$ cat config.mk
export PLATFORM = ihp-sg13g2
export DESIGN_NAME = rx_msg_ctrl
export DESIGN_NICKNAME = d
export VERILOG_FILES = /design/src/rtl/rx_msg_ctrl_pkg.sv /design/src/rtl/rx_idle_timer.sv /design/src/rtl/rx_msg_ctrl.sv
export SDC_FILE = /design/constraint.sdc
export NUM_CORES = 1
export LEC_CHECK = 0
export BUFFER_PORTS_ARGS = -buffer_cell sg13g2_buf_2
export CAP_MARGIN = 0
export CORE_MARGIN = 20
export CORE_UTILIZATION = 50
export CTS_CLUSTER_SIZE = 5
export DETAILED_ROUTE_END_ITERATION = 10
export GPL_TIMING_DRIVEN = 0
export PLACE_DENSITY_LB_ADDON = 0.3
export SYNTH_ARGS = -nofsm -noshare
export SYNTH_HDL_FRONTEND = slang
export SYNTH_SLANG_ARGS = --single-unit
export TNS_END_PERCENT = 1
$ cat constraint.sdc
create_clock -name clk_100MHz -period 1.8 [get_ports clk_100MHz]
set_input_delay 0.36 -clock clk_100MHz [delete_from_list [all_inputs] [get_ports clk_100MHz]]
set_output_delay 0.36 -clock clk_100MHz [all_outputs]
set_load 0.005 [all_outputs]
$ cat src/rtl/rx_msg_ctrl_pkg.sv
// Shared state encoding, defaults and width helpers for the UART receive message sequencer.
package rx_msg_ctrl_pkg;

    localparam int unsigned DEF_DATA_SIZE      = 8;
    localparam int unsigned DEF_ADDR_SPACE_EXP = 5;
    localparam logic [7:0]  DEF_TERM_BYTE      = 8'h0D;
    localparam logic [7:0]  DEF_PAD_BYTE       = 8'h00;
    localparam int unsigned DEF_TIMEOUT_CYCLES = 100000;

    typedef enum logic [2:0] {
        IDLE,
        COLLECT,
        PAD,
        WAIT_FULL,
        CLEAR,
        HANDOFF
    } rx_state_t;

    // msg_len must hold the full depth (32 needs 6 bits), hence exponent + 1.
    function automatic int unsigned msg_len_width(input int unsigned addr_exp);
        return addr_exp + 1;
    endfunction

    function automatic int unsigned timer_width(input int unsigned cycles);
        return (cycles > 1) ? $clog2(cycles) : 1;
    endfunction

endpackage

$ cat src/rtl/rx_idle_timer.sv
// Clearable saturating idle counter; o_timeout is high while enabled and the count sits at TIMEOUT_CYCLES-1.
// Latency: timeout asserts TIMEOUT_CYCLES enabled cycles after the last clear.
module rx_idle_timer
    import rx_msg_ctrl_pkg::*;
#(
    parameter int unsigned TIMEOUT_CYCLES = DEF_TIMEOUT_CYCLES
) (
    input  logic i_clk,
    input  logic i_rst_n,
    input  logic i_clr,
    input  logic i_en,
    output logic o_timeout
);

    localparam int unsigned   TW   = timer_width(TIMEOUT_CYCLES);
    localparam logic [TW-1:0] LAST = TW'(TIMEOUT_CYCLES - 1);

    logic [TW-1:0] r_cnt;

    always_ff @(posedge i_clk or negedge i_rst_n) begin
        if (!i_rst_n) begin
            r_cnt <= '0;
        end else if (i_clr) begin
            r_cnt <= '0;
        end else if (i_en && (r_cnt != LAST)) begin
            r_cnt <= r_cnt + TW'(1);
        end
    end

    assign o_timeout = i_en && !i_clr && (r_cnt == LAST);

endmodule

$ cat src/rtl/rx_msg_ctrl.sv
// Collects UART bytes into the rx FIFO, closes on terminator/full/timeout, pads, snapshots and clears it.
// msg_valid rises 3 cycles after the last FIFO write; while a message awaits msg_ready, new bytes are dropped and flagged.
module rx_msg_ctrl
    import rx_msg_ctrl_pkg::*;
#(
    parameter int unsigned          DATA_SIZE      = DEF_DATA_SIZE,
    parameter int unsigned          ADDR_SPACE_EXP = DEF_ADDR_SPACE_EXP,
    parameter logic [DATA_SIZE-1:0] TERM_BYTE      = DEF_TERM_BYTE,
    parameter logic [DATA_SIZE-1:0] PAD_BYTE       = DEF_PAD_BYTE,
    parameter int unsigned          TIMEOUT_CYCLES = DEF_TIMEOUT_CYCLES
) (
    input  logic                                     clk_100MHz,
    input  logic                                     reset_n,
    input  logic                                     rx_done_tick,
    input  logic [DATA_SIZE-1:0]                     rx_data,
    input  logic                                     fifo_full,
    input  logic                                     fifo_empty,
    input  logic [DATA_SIZE*(2**ADDR_SPACE_EXP)-1:0] fifo_rdata,
    output logic                                     fifo_write,
    output logic [DATA_SIZE-1:0]                     fifo_wdata,
    output logic                                     fifo_read,
    output logic                                     msg_valid,
    input  logic                                     msg_ready,
    output logic [DATA_SIZE*(2**ADDR_SPACE_EXP)-1:0] msg_data,
    output logic [ADDR_SPACE_EXP:0]                  msg_len,
    output logic                                     overrun,
    output logic                                     busy
);

    localparam int unsigned   DEPTH    = 2**ADDR_SPACE_EXP;
    localparam int unsigned   CW       = msg_len_width(ADDR_SPACE_EXP);
    localparam int unsigned   MW       = DATA_SIZE * DEPTH;
    localparam logic [CW-1:0] CNT_FULL = CW'(DEPTH);
    localparam logic [CW-1:0] CNT_LAST = CW'(DEPTH - 1);
    localparam logic [CW-1:0] CNT_ONE  = CW'(1);

    rx_state_t            r_state;
    rx_state_t            w_state_nxt;
    logic [CW-1:0]        r_byte_cnt;
    logic [CW-1:0]        w_byte_cnt_nxt;
    logic [CW-1:0]        r_len;
    logic [CW-1:0]        w_len_nxt;
    logic                 r_fifo_write;
    logic                 w_fifo_write_nxt;
    logic [DATA_SIZE-1:0] r_fifo_wdata;
    logic [DATA_SIZE-1:0] w_fifo_wdata_nxt;
    logic                 r_fifo_read;
    logic                 w_fifo_read_nxt;
    logic                 r_msg_valid;
    logic                 w_msg_valid_nxt;
    logic [MW-1:0]        r_msg_data;
    logic [CW-1:0]        r_msg_len;
    logic                 r_overrun;
    logic                 r_busy;
    logic                 w_latch;
    logic                 w_drop;
    logic                 w_timer_clr;
    logic                 w_timer_en;
    logic                 w_timeout;
    logic                 w_is_term;

    assign w_is_term = (rx_data == TERM_BYTE);

    rx_idle_timer #(
        .TIMEOUT_CYCLES (TIMEOUT_CYCLES)
    ) u_idle_timer (
        .i_clk     (clk_100MHz),
        .i_rst_n   (reset_n),
        .i_clr     (w_timer_clr),
        .i_en      (w_timer_en),
        .o_timeout (w_timeout)
    );

    always_ff @(posedge clk_100MHz or negedge reset_n) begin
        if (!reset_n) begin
            r_state <= IDLE;
        end else begin
            r_state <= w_state_nxt;
        end
    end

    always_comb begin
        w_state_nxt      = r_state;
        w_byte_cnt_nxt   = r_byte_cnt;
        w_len_nxt        = r_len;
        w_fifo_write_nxt = 1'b0;
        w_fifo_wdata_nxt = r_fifo_wdata;
        w_fifo_read_nxt  = 1'b0;
        w_msg_valid_nxt  = r_msg_valid;
        w_latch          = 1'b0;
        w_drop           = 1'b0;
        w_timer_clr      = 1'b1;
        w_timer_en       = 1'b0;

        unique case (r_state)
            IDLE: begin
                if (rx_done_tick && !w_is_term) begin
                    w_fifo_write_nxt = 1'b1;
                    w_fifo_wdata_nxt = rx_data;
                    w_byte_cnt_nxt   = CNT_ONE;
                    w_len_nxt        = CNT_ONE;
                    w_state_nxt      = COLLECT;
                end
            end
            COLLECT: begin
                w_timer_clr = rx_done_tick;
                w_timer_en  = 1'b1;
                // A byte arriving on the timeout cycle wins: it is real data.
                if (rx_done_tick) begin
                    if (w_is_term) begin
                        w_state_nxt = PAD;
                    end else begin
                        w_fifo_write_nxt = 1'b1;
                        w_fifo_wdata_nxt = rx_data;
                        w_byte_cnt_nxt   = r_byte_cnt + CNT_ONE;
                        w_len_nxt        = r_len + CNT_ONE;
                        if (r_byte_cnt == CNT_LAST) begin
                            w_state_nxt = WAIT_FULL;
                        end
                    end
                end else if (w_timeout) begin
                    w_state_nxt = PAD;
                end
            end
            PAD: begin
                w_drop = rx_done_tick;
                // fifo_full trails the write by a cycle, so the local count decides when padding ends.
                if (r_byte_cnt == CNT_FULL) begin
                    w_state_nxt = WAIT_FULL;
                end else begin
                    w_fifo_write_nxt = 1'b1;
                    w_fifo_wdata_nxt = PAD_BYTE;
                    w_byte_cnt_nxt   = r_byte_cnt + CNT_ONE;
                    if (r_byte_cnt == CNT_LAST) begin
                        w_state_nxt = WAIT_FULL;
                    end
                end
            end
            WAIT_FULL: begin
                w_drop = rx_done_tick;
                if (fifo_full) begin
                    w_latch         = 1'b1;
                    w_fifo_read_nxt = 1'b1;
                    w_state_nxt     = CLEAR;
                end
            end
            CLEAR: begin
                w_drop          = rx_done_tick;
                w_msg_valid_nxt = 1'b1;
                w_state_nxt     = HANDOFF;
            end
            HANDOFF: begin
                w_drop = rx_done_tick;
                if (r_msg_valid && msg_ready) begin
                    w_msg_valid_nxt = 1'b0;
                    w_byte_cnt_nxt  = '0;
                    w_len_nxt       = '0;
                    if (fifo_empty) begin
                        w_state_nxt = IDLE;
                    end
                end else if (!r_msg_valid && fifo_empty) begin
                    w_state_nxt = IDLE;
                end
            end
            default: begin
                w_state_nxt = IDLE;
            end
        endcase
    end

    always_ff @(posedge clk_100MHz or negedge reset_n) begin
        if (!reset_n) begin
            r_byte_cnt   <= '0;
            r_len        <= '0;
            r_fifo_write <= 1'b0;
            r_fifo_wdata <= '0;
            r_fifo_read  <= 1'b0;
            r_msg_valid  <= 1'b0;
            r_msg_data   <= '0;
            r_msg_len    <= '0;
            r_overrun    <= 1'b0;
            r_busy       <= 1'b0;
        end else begin
            r_byte_cnt   <= w_byte_cnt_nxt;
            r_len        <= w_len_nxt;
            r_fifo_write <= w_fifo_write_nxt;
            r_fifo_wdata <= w_fifo_wdata_nxt;
            r_fifo_read  <= w_fifo_read_nxt;
            r_msg_valid  <= w_msg_valid_nxt;
            r_overrun    <= r_overrun | w_drop;
            r_busy       <= (w_state_nxt != IDLE);
            if (w_latch) begin
                r_msg_data <= fifo_rdata;
                r_msg_len  <= r_len;
            end
        end
    end

    assign fifo_write = r_fifo_write;
    assign fifo_wdata = r_fifo_wdata;
    assign fifo_read  = r_fifo_read;
    assign msg_valid  = r_msg_valid;
    assign msg_data   = r_msg_data;
    assign msg_len    = r_msg_len;
    assign overrun    = r_overrun;
    assign busy       = r_busy;

endmodule
==> results of run 1 <==
==> path summary, 6_finish.rpt <==
path | startpoint | endpoint | slack (ns) | cells after the start
worst max-delay path | r_state[1] | msg_data[170] | 0.14 | 9
worst min-delay path | rx_data[7] | fifo_wdata[7] | 0.15 | 3
worst max register to register | r_state[1] | msg_data[170] | 0.14 | 9
worst min register to register | overrun | overrun | 0.28 | 1
max in group asynchronous | reset_n | msg_data[238] | 0.50 | 6
min in group asynchronous | reset_n | msg_data[53] | 0.36 | 2
==> synth_stat cells, drive strengths merged <==
master / count
a22oi: 1
a21o: 6
nor2b: 7
or4: 1
o21ai: 33
nand3: 10
dfrbpq: 307
buf: 48
nor4: 5
nor3: 1
a21oi: 12
nor2: 24
nand2: 29
xnor2: 4
nand2b: 14
and3: 1
inv: 7
nand3b: 3
a221oi: 2
and2: 4
mux2: 264
xor2: 9
nand4: 5
or2: 6
and4: 3
==> worst max-delay path: stages, from the launching register on <==
cell	delay (ns)
dfrbpq_1	0.17
buf_4	0.10
nand2b_1	0.09
nor2_1	0.07
buf_1	0.11
buf_2	0.13
buf_1	0.24
buf_2	0.16
buf_1	0.24
mux2_1	0.23
==> per-layer routing <==
metal   up-vias  track usage
Metal4        0      0.00140
Metal2     4283        0.290
Metal5        -            0
Metal1     4514            -
Metal3      117        0.199
==> flip-flops by register name (all words and copies together) (netlist names) <==
register            cells
msg_data              256
u_idle_timer.r_cnt     17
fifo_wdata              8
msg_len                 6
r_byte_cnt              6
r_len                   6
r_state                 3
busy                    1
fifo_read               1
fifo_write              1
msg_valid               1
overrun                 1
==> layout by cell type, fill, tap and decap left out, drive strengths merged, types with 2 or more instances in the layout <==
| cell | Yosys | layout |
|---|---|---|
| a21o | 6 | 6 |
| xor2 | 9 | 9 |
| dfrbpq | 307 | 307 |
| nand3 | 10 | 10 |
| nand2 | 29 | 29 |
| mux2 | 264 | 264 |
| inv | 7 | 7 |
| and4 | 3 | 3 |
| nor2 | 24 | 24 |
| o21ai | 33 | 33 |
| xnor2 | 4 | 4 |
| a221oi | 2 | 2 |
| or2 | 6 | 6 |
| buf | 48 | 762 |
| a21oi | 12 | 12 |
| nand2b | 14 | 14 |
| and2 | 4 | 4 |
| nand3b | 3 | 3 |
| nand4 | 5 | 5 |
| nor4 | 5 | 5 |
| nor2b | 7 | 7 |
==> cell type report <==
cell class              instances  area [um^2]  area share
flip-flops and latches        307        15000       0.480
multi-input cells             444         6510       0.208
repair buffers                632         5580       0.178
clock buffers                  82         3680       0.117
plain buffers                  48          488      0.0156
inverters                       7         38.1     0.00122
==> power by group <==
| group | switching (mW) | internal (mW) |
|---|---|---|
| registers | 0.444 | 11.0 |
| clock network | 2.51 | 6.51 |
| logic | 1.02 | 1.38 |
==> cell families after synthesis <==
kind of cell,count (synthesis),share of synthesized area
AOI/OAI and AO/OA,54,0.0240
xor gates and xnor gates,13,0.00855
buffers and inverters,55,0.0238
DFF,307,0.681
muxes,264,0.217
and+or+nand+nor,113,0.0454
==> metrics.txt, run 1 <==
outcome finished, violations left; failing checks max-fanout violations; number of antenna violations at the first check in global routing 0; post-synth top area cell dfrbpq_1; Final nets 1,789; Worst Path Required 2.06 ns; cell count after synthesis 806; post-synthesis register bit count 307; total count of hold-check failures in the final report 0; Mapped Nets 1,076; first-pass GRT wire length 82,700 um; total of hold buffers inserted after clock tree synthesis 0; syn avg cell area 27.4 um^2; area of all placed cells without fillers 31,300 um^2; first-pass iteration count of the detailed router 4; area share of the largest cell type after synthesis 0.681; shortest clock period the worst path allows after layout 1.66 ns; most area-consuming cells after synthesis dfrbpq_1, mux2_1, buf_2, o21ai_1, nand2_1; post-synthesis sequential area ratio 0.681; detail-routed net length per standard cell 39.0 um; setup TNS after final layout 0 ns; WL Metal3 27,700 um; class of the most critical hold timing path input port to flip-flop; warning count from the yosys run 1; insertion delay to the later sink of the worst-skew pair 0.39 ns; overall via count from detail_route 8,914; number of antenna repair diodes 0; power density cells 729 nW/um^2; number of setup violations in the final report 0; Max rail drop VDD 8740 uV; headroom to the max-slew limit 0.881; Least-Margin Pin Slew 0.299 ns; max frequency 0.604 GHz; overflow left after global routing 0; WP data arrival 1.92 ns; placed cells 1,438; global placement routability congestion 0.640; number of global-route vias before repair 9,751; die span in x 250 um; count of unique library cells instantiated by Yosys 32; leakage power of the design 1030 nW; post-place instance area 27,700 um^2; total clock buffers created by CTS 79; number of max-fanout violations in the final report 1; Placement Rows 54; highest metal used Metal4; largest net degree at the start of global routing 17; Worst-path clk slew 0.02 ns; type of destination of the critical path flip-flop; TritonCTS clock tree built; detailed-routed wire length on Metal4 1020 um; classification of the worst setup path flip-flop to flip-flop; die footprint 62,600 um^2; netlist area before placement 22,100 um^2; Initial Utilization 0.516; post-CTS setup-driven buffer insertion count 0; worst clock skew 0.00748 ns; layout cell share with drive strength beyond 1 0.443; number of remaining DRC errors 0; maximum fanout count along the critical path 8; DRT Wirelength 59,200 um; die outline height 250 um; post-route ant nets 0; IO buf count 544; number of gates resized after cts 0; number of cells in the finished layout apart from fillers 1,520; number of tap cells added at floorplan 0; type of origin of the critical path flip-flop; combined global-route utilization of all metal layers 0.120; wl on Metal2 30,500 um; maximum buffer depth of the clock tree 3; final cell utilization of the core 0.732; signed area change from the synthesized netlist to the final layout 41.9%; overall power 22.8 mW; number of clock sinks 307; CTS Root Buffer Type buf_8; total number of H-tree levels 4; Avg Vias per Cell 5.86; # Max-Cap Violations 0; Worst Hold Margin 0.154 ns; First DRT Iteration DRCs 376; fillcell total 1,617; Setup WS post-layout 0.144 ns; pre-CTS setup slack -0.110 ns; post-route fraction of the period consumed by the critical path 0.920; Std-Cell Core Area 42,800 um^2; setup repair after global routing missed its margin false; num ports 545; final-report max-slew violation count 0; final HPWL from detailed placement 46,900 um
Note: power is estimated with default switching activity, not from simulation.
==> run 2: changes to the inputs <==
- REMOVE_ABC_BUFFERS: not set -> 1
==> metrics.txt, run 2 (synthesis results as in run 1) <==
overflow left after global routing 0; post-CTS setup-driven buffer insertion count 0; WL Metal3 24,800 um; num ports 545; WP data arrival 1.95 ns; die outline height 250 um; max frequency 0.591 GHz; number of max-fanout violations in the final report 1; Worst Hold Margin 0.156 ns; signed area change from the synthesized netlist to the final layout 40.7%; number of flip-flops in the largest register 256; TritonCTS clock tree built; number of cells in the finished layout apart from fillers 1,496; Max rail drop VDD 13,400 uV; die footprint 62,600 um^2; placed cells 1,415; overall via count from detail_route 8,950; setup repair after global routing missed its margin false; Std-Cell Core Area 42,800 um^2; headroom to the max-slew limit 0.848; number of clock sinks 307; final HPWL from detailed placement 45,500 um; total count of hold-check failures in the final report 0; worst clock skew 0.00540 ns; class of the most critical hold timing path input port to flip-flop; leading cell type in the layout, fill and taps excluded buf_2; Worst-path clk slew 0.02 ns; total number of H-tree levels 4; # Max-Cap Violations 0; maximum fanout count along the critical path 8; area of all placed cells without fillers 31,100 um^2; Worst Path Required 2.06 ns; number of tap cells added at floorplan 0; setup TNS after final layout 0 ns; final-report max-slew violation count 0; combined global-route utilization of all metal layers 0.116; post-place instance area 27,300 um^2; First DRT Iteration DRCs 488; power density cells 732 nW/um^2; type of destination of the critical path flip-flop; IO buf count 544; outcome finished, violations left; post-route ant nets 0; final cell utilization of the core 0.725; wl on Metal2 31,700 um; Least-Margin Pin Slew 0.382 ns; largest net degree at the start of global routing 17; failing checks max-fanout violations; Initial Utilization 0.516; CTS Root Buffer Type buf_8; first-pass iteration count of the detailed router 4; global placement routability congestion 0.596; die span in x 250 um; detail-routed net length per standard cell 38.5 um; shortest clock period the worst path allows after layout 1.69 ns; leakage power of the design 1050 nW; number of global-route vias before repair 9,614; type of origin of the critical path flip-flop; maximum buffer depth of the clock tree 3; insertion delay to the later sink of the worst-skew pair 0.38 ns; detailed-routed wire length on Metal4 1140 um; post-route fraction of the period consumed by the critical path 0.940; total clock buffers created by CTS 79; Placement Rows 54; layout cell share with drive strength beyond 1 0.430; number of setup violations in the final report 0; classification of the worst setup path flip-flop to flip-flop; Avg Vias per Cell 5.98; number of antenna repair diodes 0; number of remaining DRC errors 0; most frequent cells in the layout buf_2, dfrbpq_1, mux2_1, buf_1, buf_16; DRT Wirelength 57,700 um; first-pass GRT wire length 80,800 um; number of antenna violations at the first check in global routing 0; Final nets 1,765
[run 2: changes by cell type in the layout (fill, tap and decap cells not counted)]
cell | previous run | this run
buf_2 | 580 | 552
buf_8 | 5 | 2
nor2_2 | 1 | 2
buf_1 | 93 | 101
nor2_1 | 23 | 22
buf_4 | 4 | 3
[run 2: where the power goes]
group / internal [mW] / switching, mW / total (mW)
clock: 6.51 / 2.49 / 9.01
sequential: 11.0 / 0.459 / 11.4
combinational: 1.33 / 0.959 / 2.29
[run 2: worst max-delay path: stages, from the launching register on]
cell	delay, ns
dfrbpq_1	0.17
buf_1	0.12
buf_2	0.15
nand2_1	0.10
nor2_2	0.11
buf_2	0.17
buf_1	0.16
buf_1	0.18
buf_1	0.20
mux2_1	0.21
[run 2: final timing paths]
check                         startpoint            end  slack, ns  cells after the start
min reg2reg                fifo_wdata[1]  fifo_wdata[1]       0.28                      2
max                           r_state[0]  msg_data[206]       0.11                      9
max in group asynchronous        reset_n  msg_data[162]       0.66                      5
min in group asynchronous        reset_n   msg_data[19]       0.54                      3
min                           rx_data[1]  fifo_wdata[1]       0.16                      3
max reg2reg                   r_state[0]  msg_data[206]       0.11                      9
[run 2: layout make-up]
cell class                 count  area, um^2
clock buffer                  82        3680
fill                        1640       11800
inverter                       7        38.1
multi-input combinational    444        6520
sequential                   307       15000
timing repair buffer         656        5780
[run 2: per-stage QoR]
stage	power, mW	setup slack (ns)
after detailed placement	13.7	-0.336
final	22.7	0.108
after floorplan	12.2	-7.71
after global placement	13.8	-10.79
after global routing	23.3	0.00927
after CTS	22.8	0.0126
[run 2: timing repair]
action                     4_1_cts  5_1_grt
gates resized for setup         11        4
setup endpoints to repair       82       75
hold buffers                     0        0
[run 2: metal layers]
layer	track usage	part of all wire	vias to the layer above
Metal5	0	0.000069	-
Metal4	0.00217	0.020	2
Metal3	0.176	0.43	136
Metal2	0.300	0.55	4345
Metal1	-	-	4467
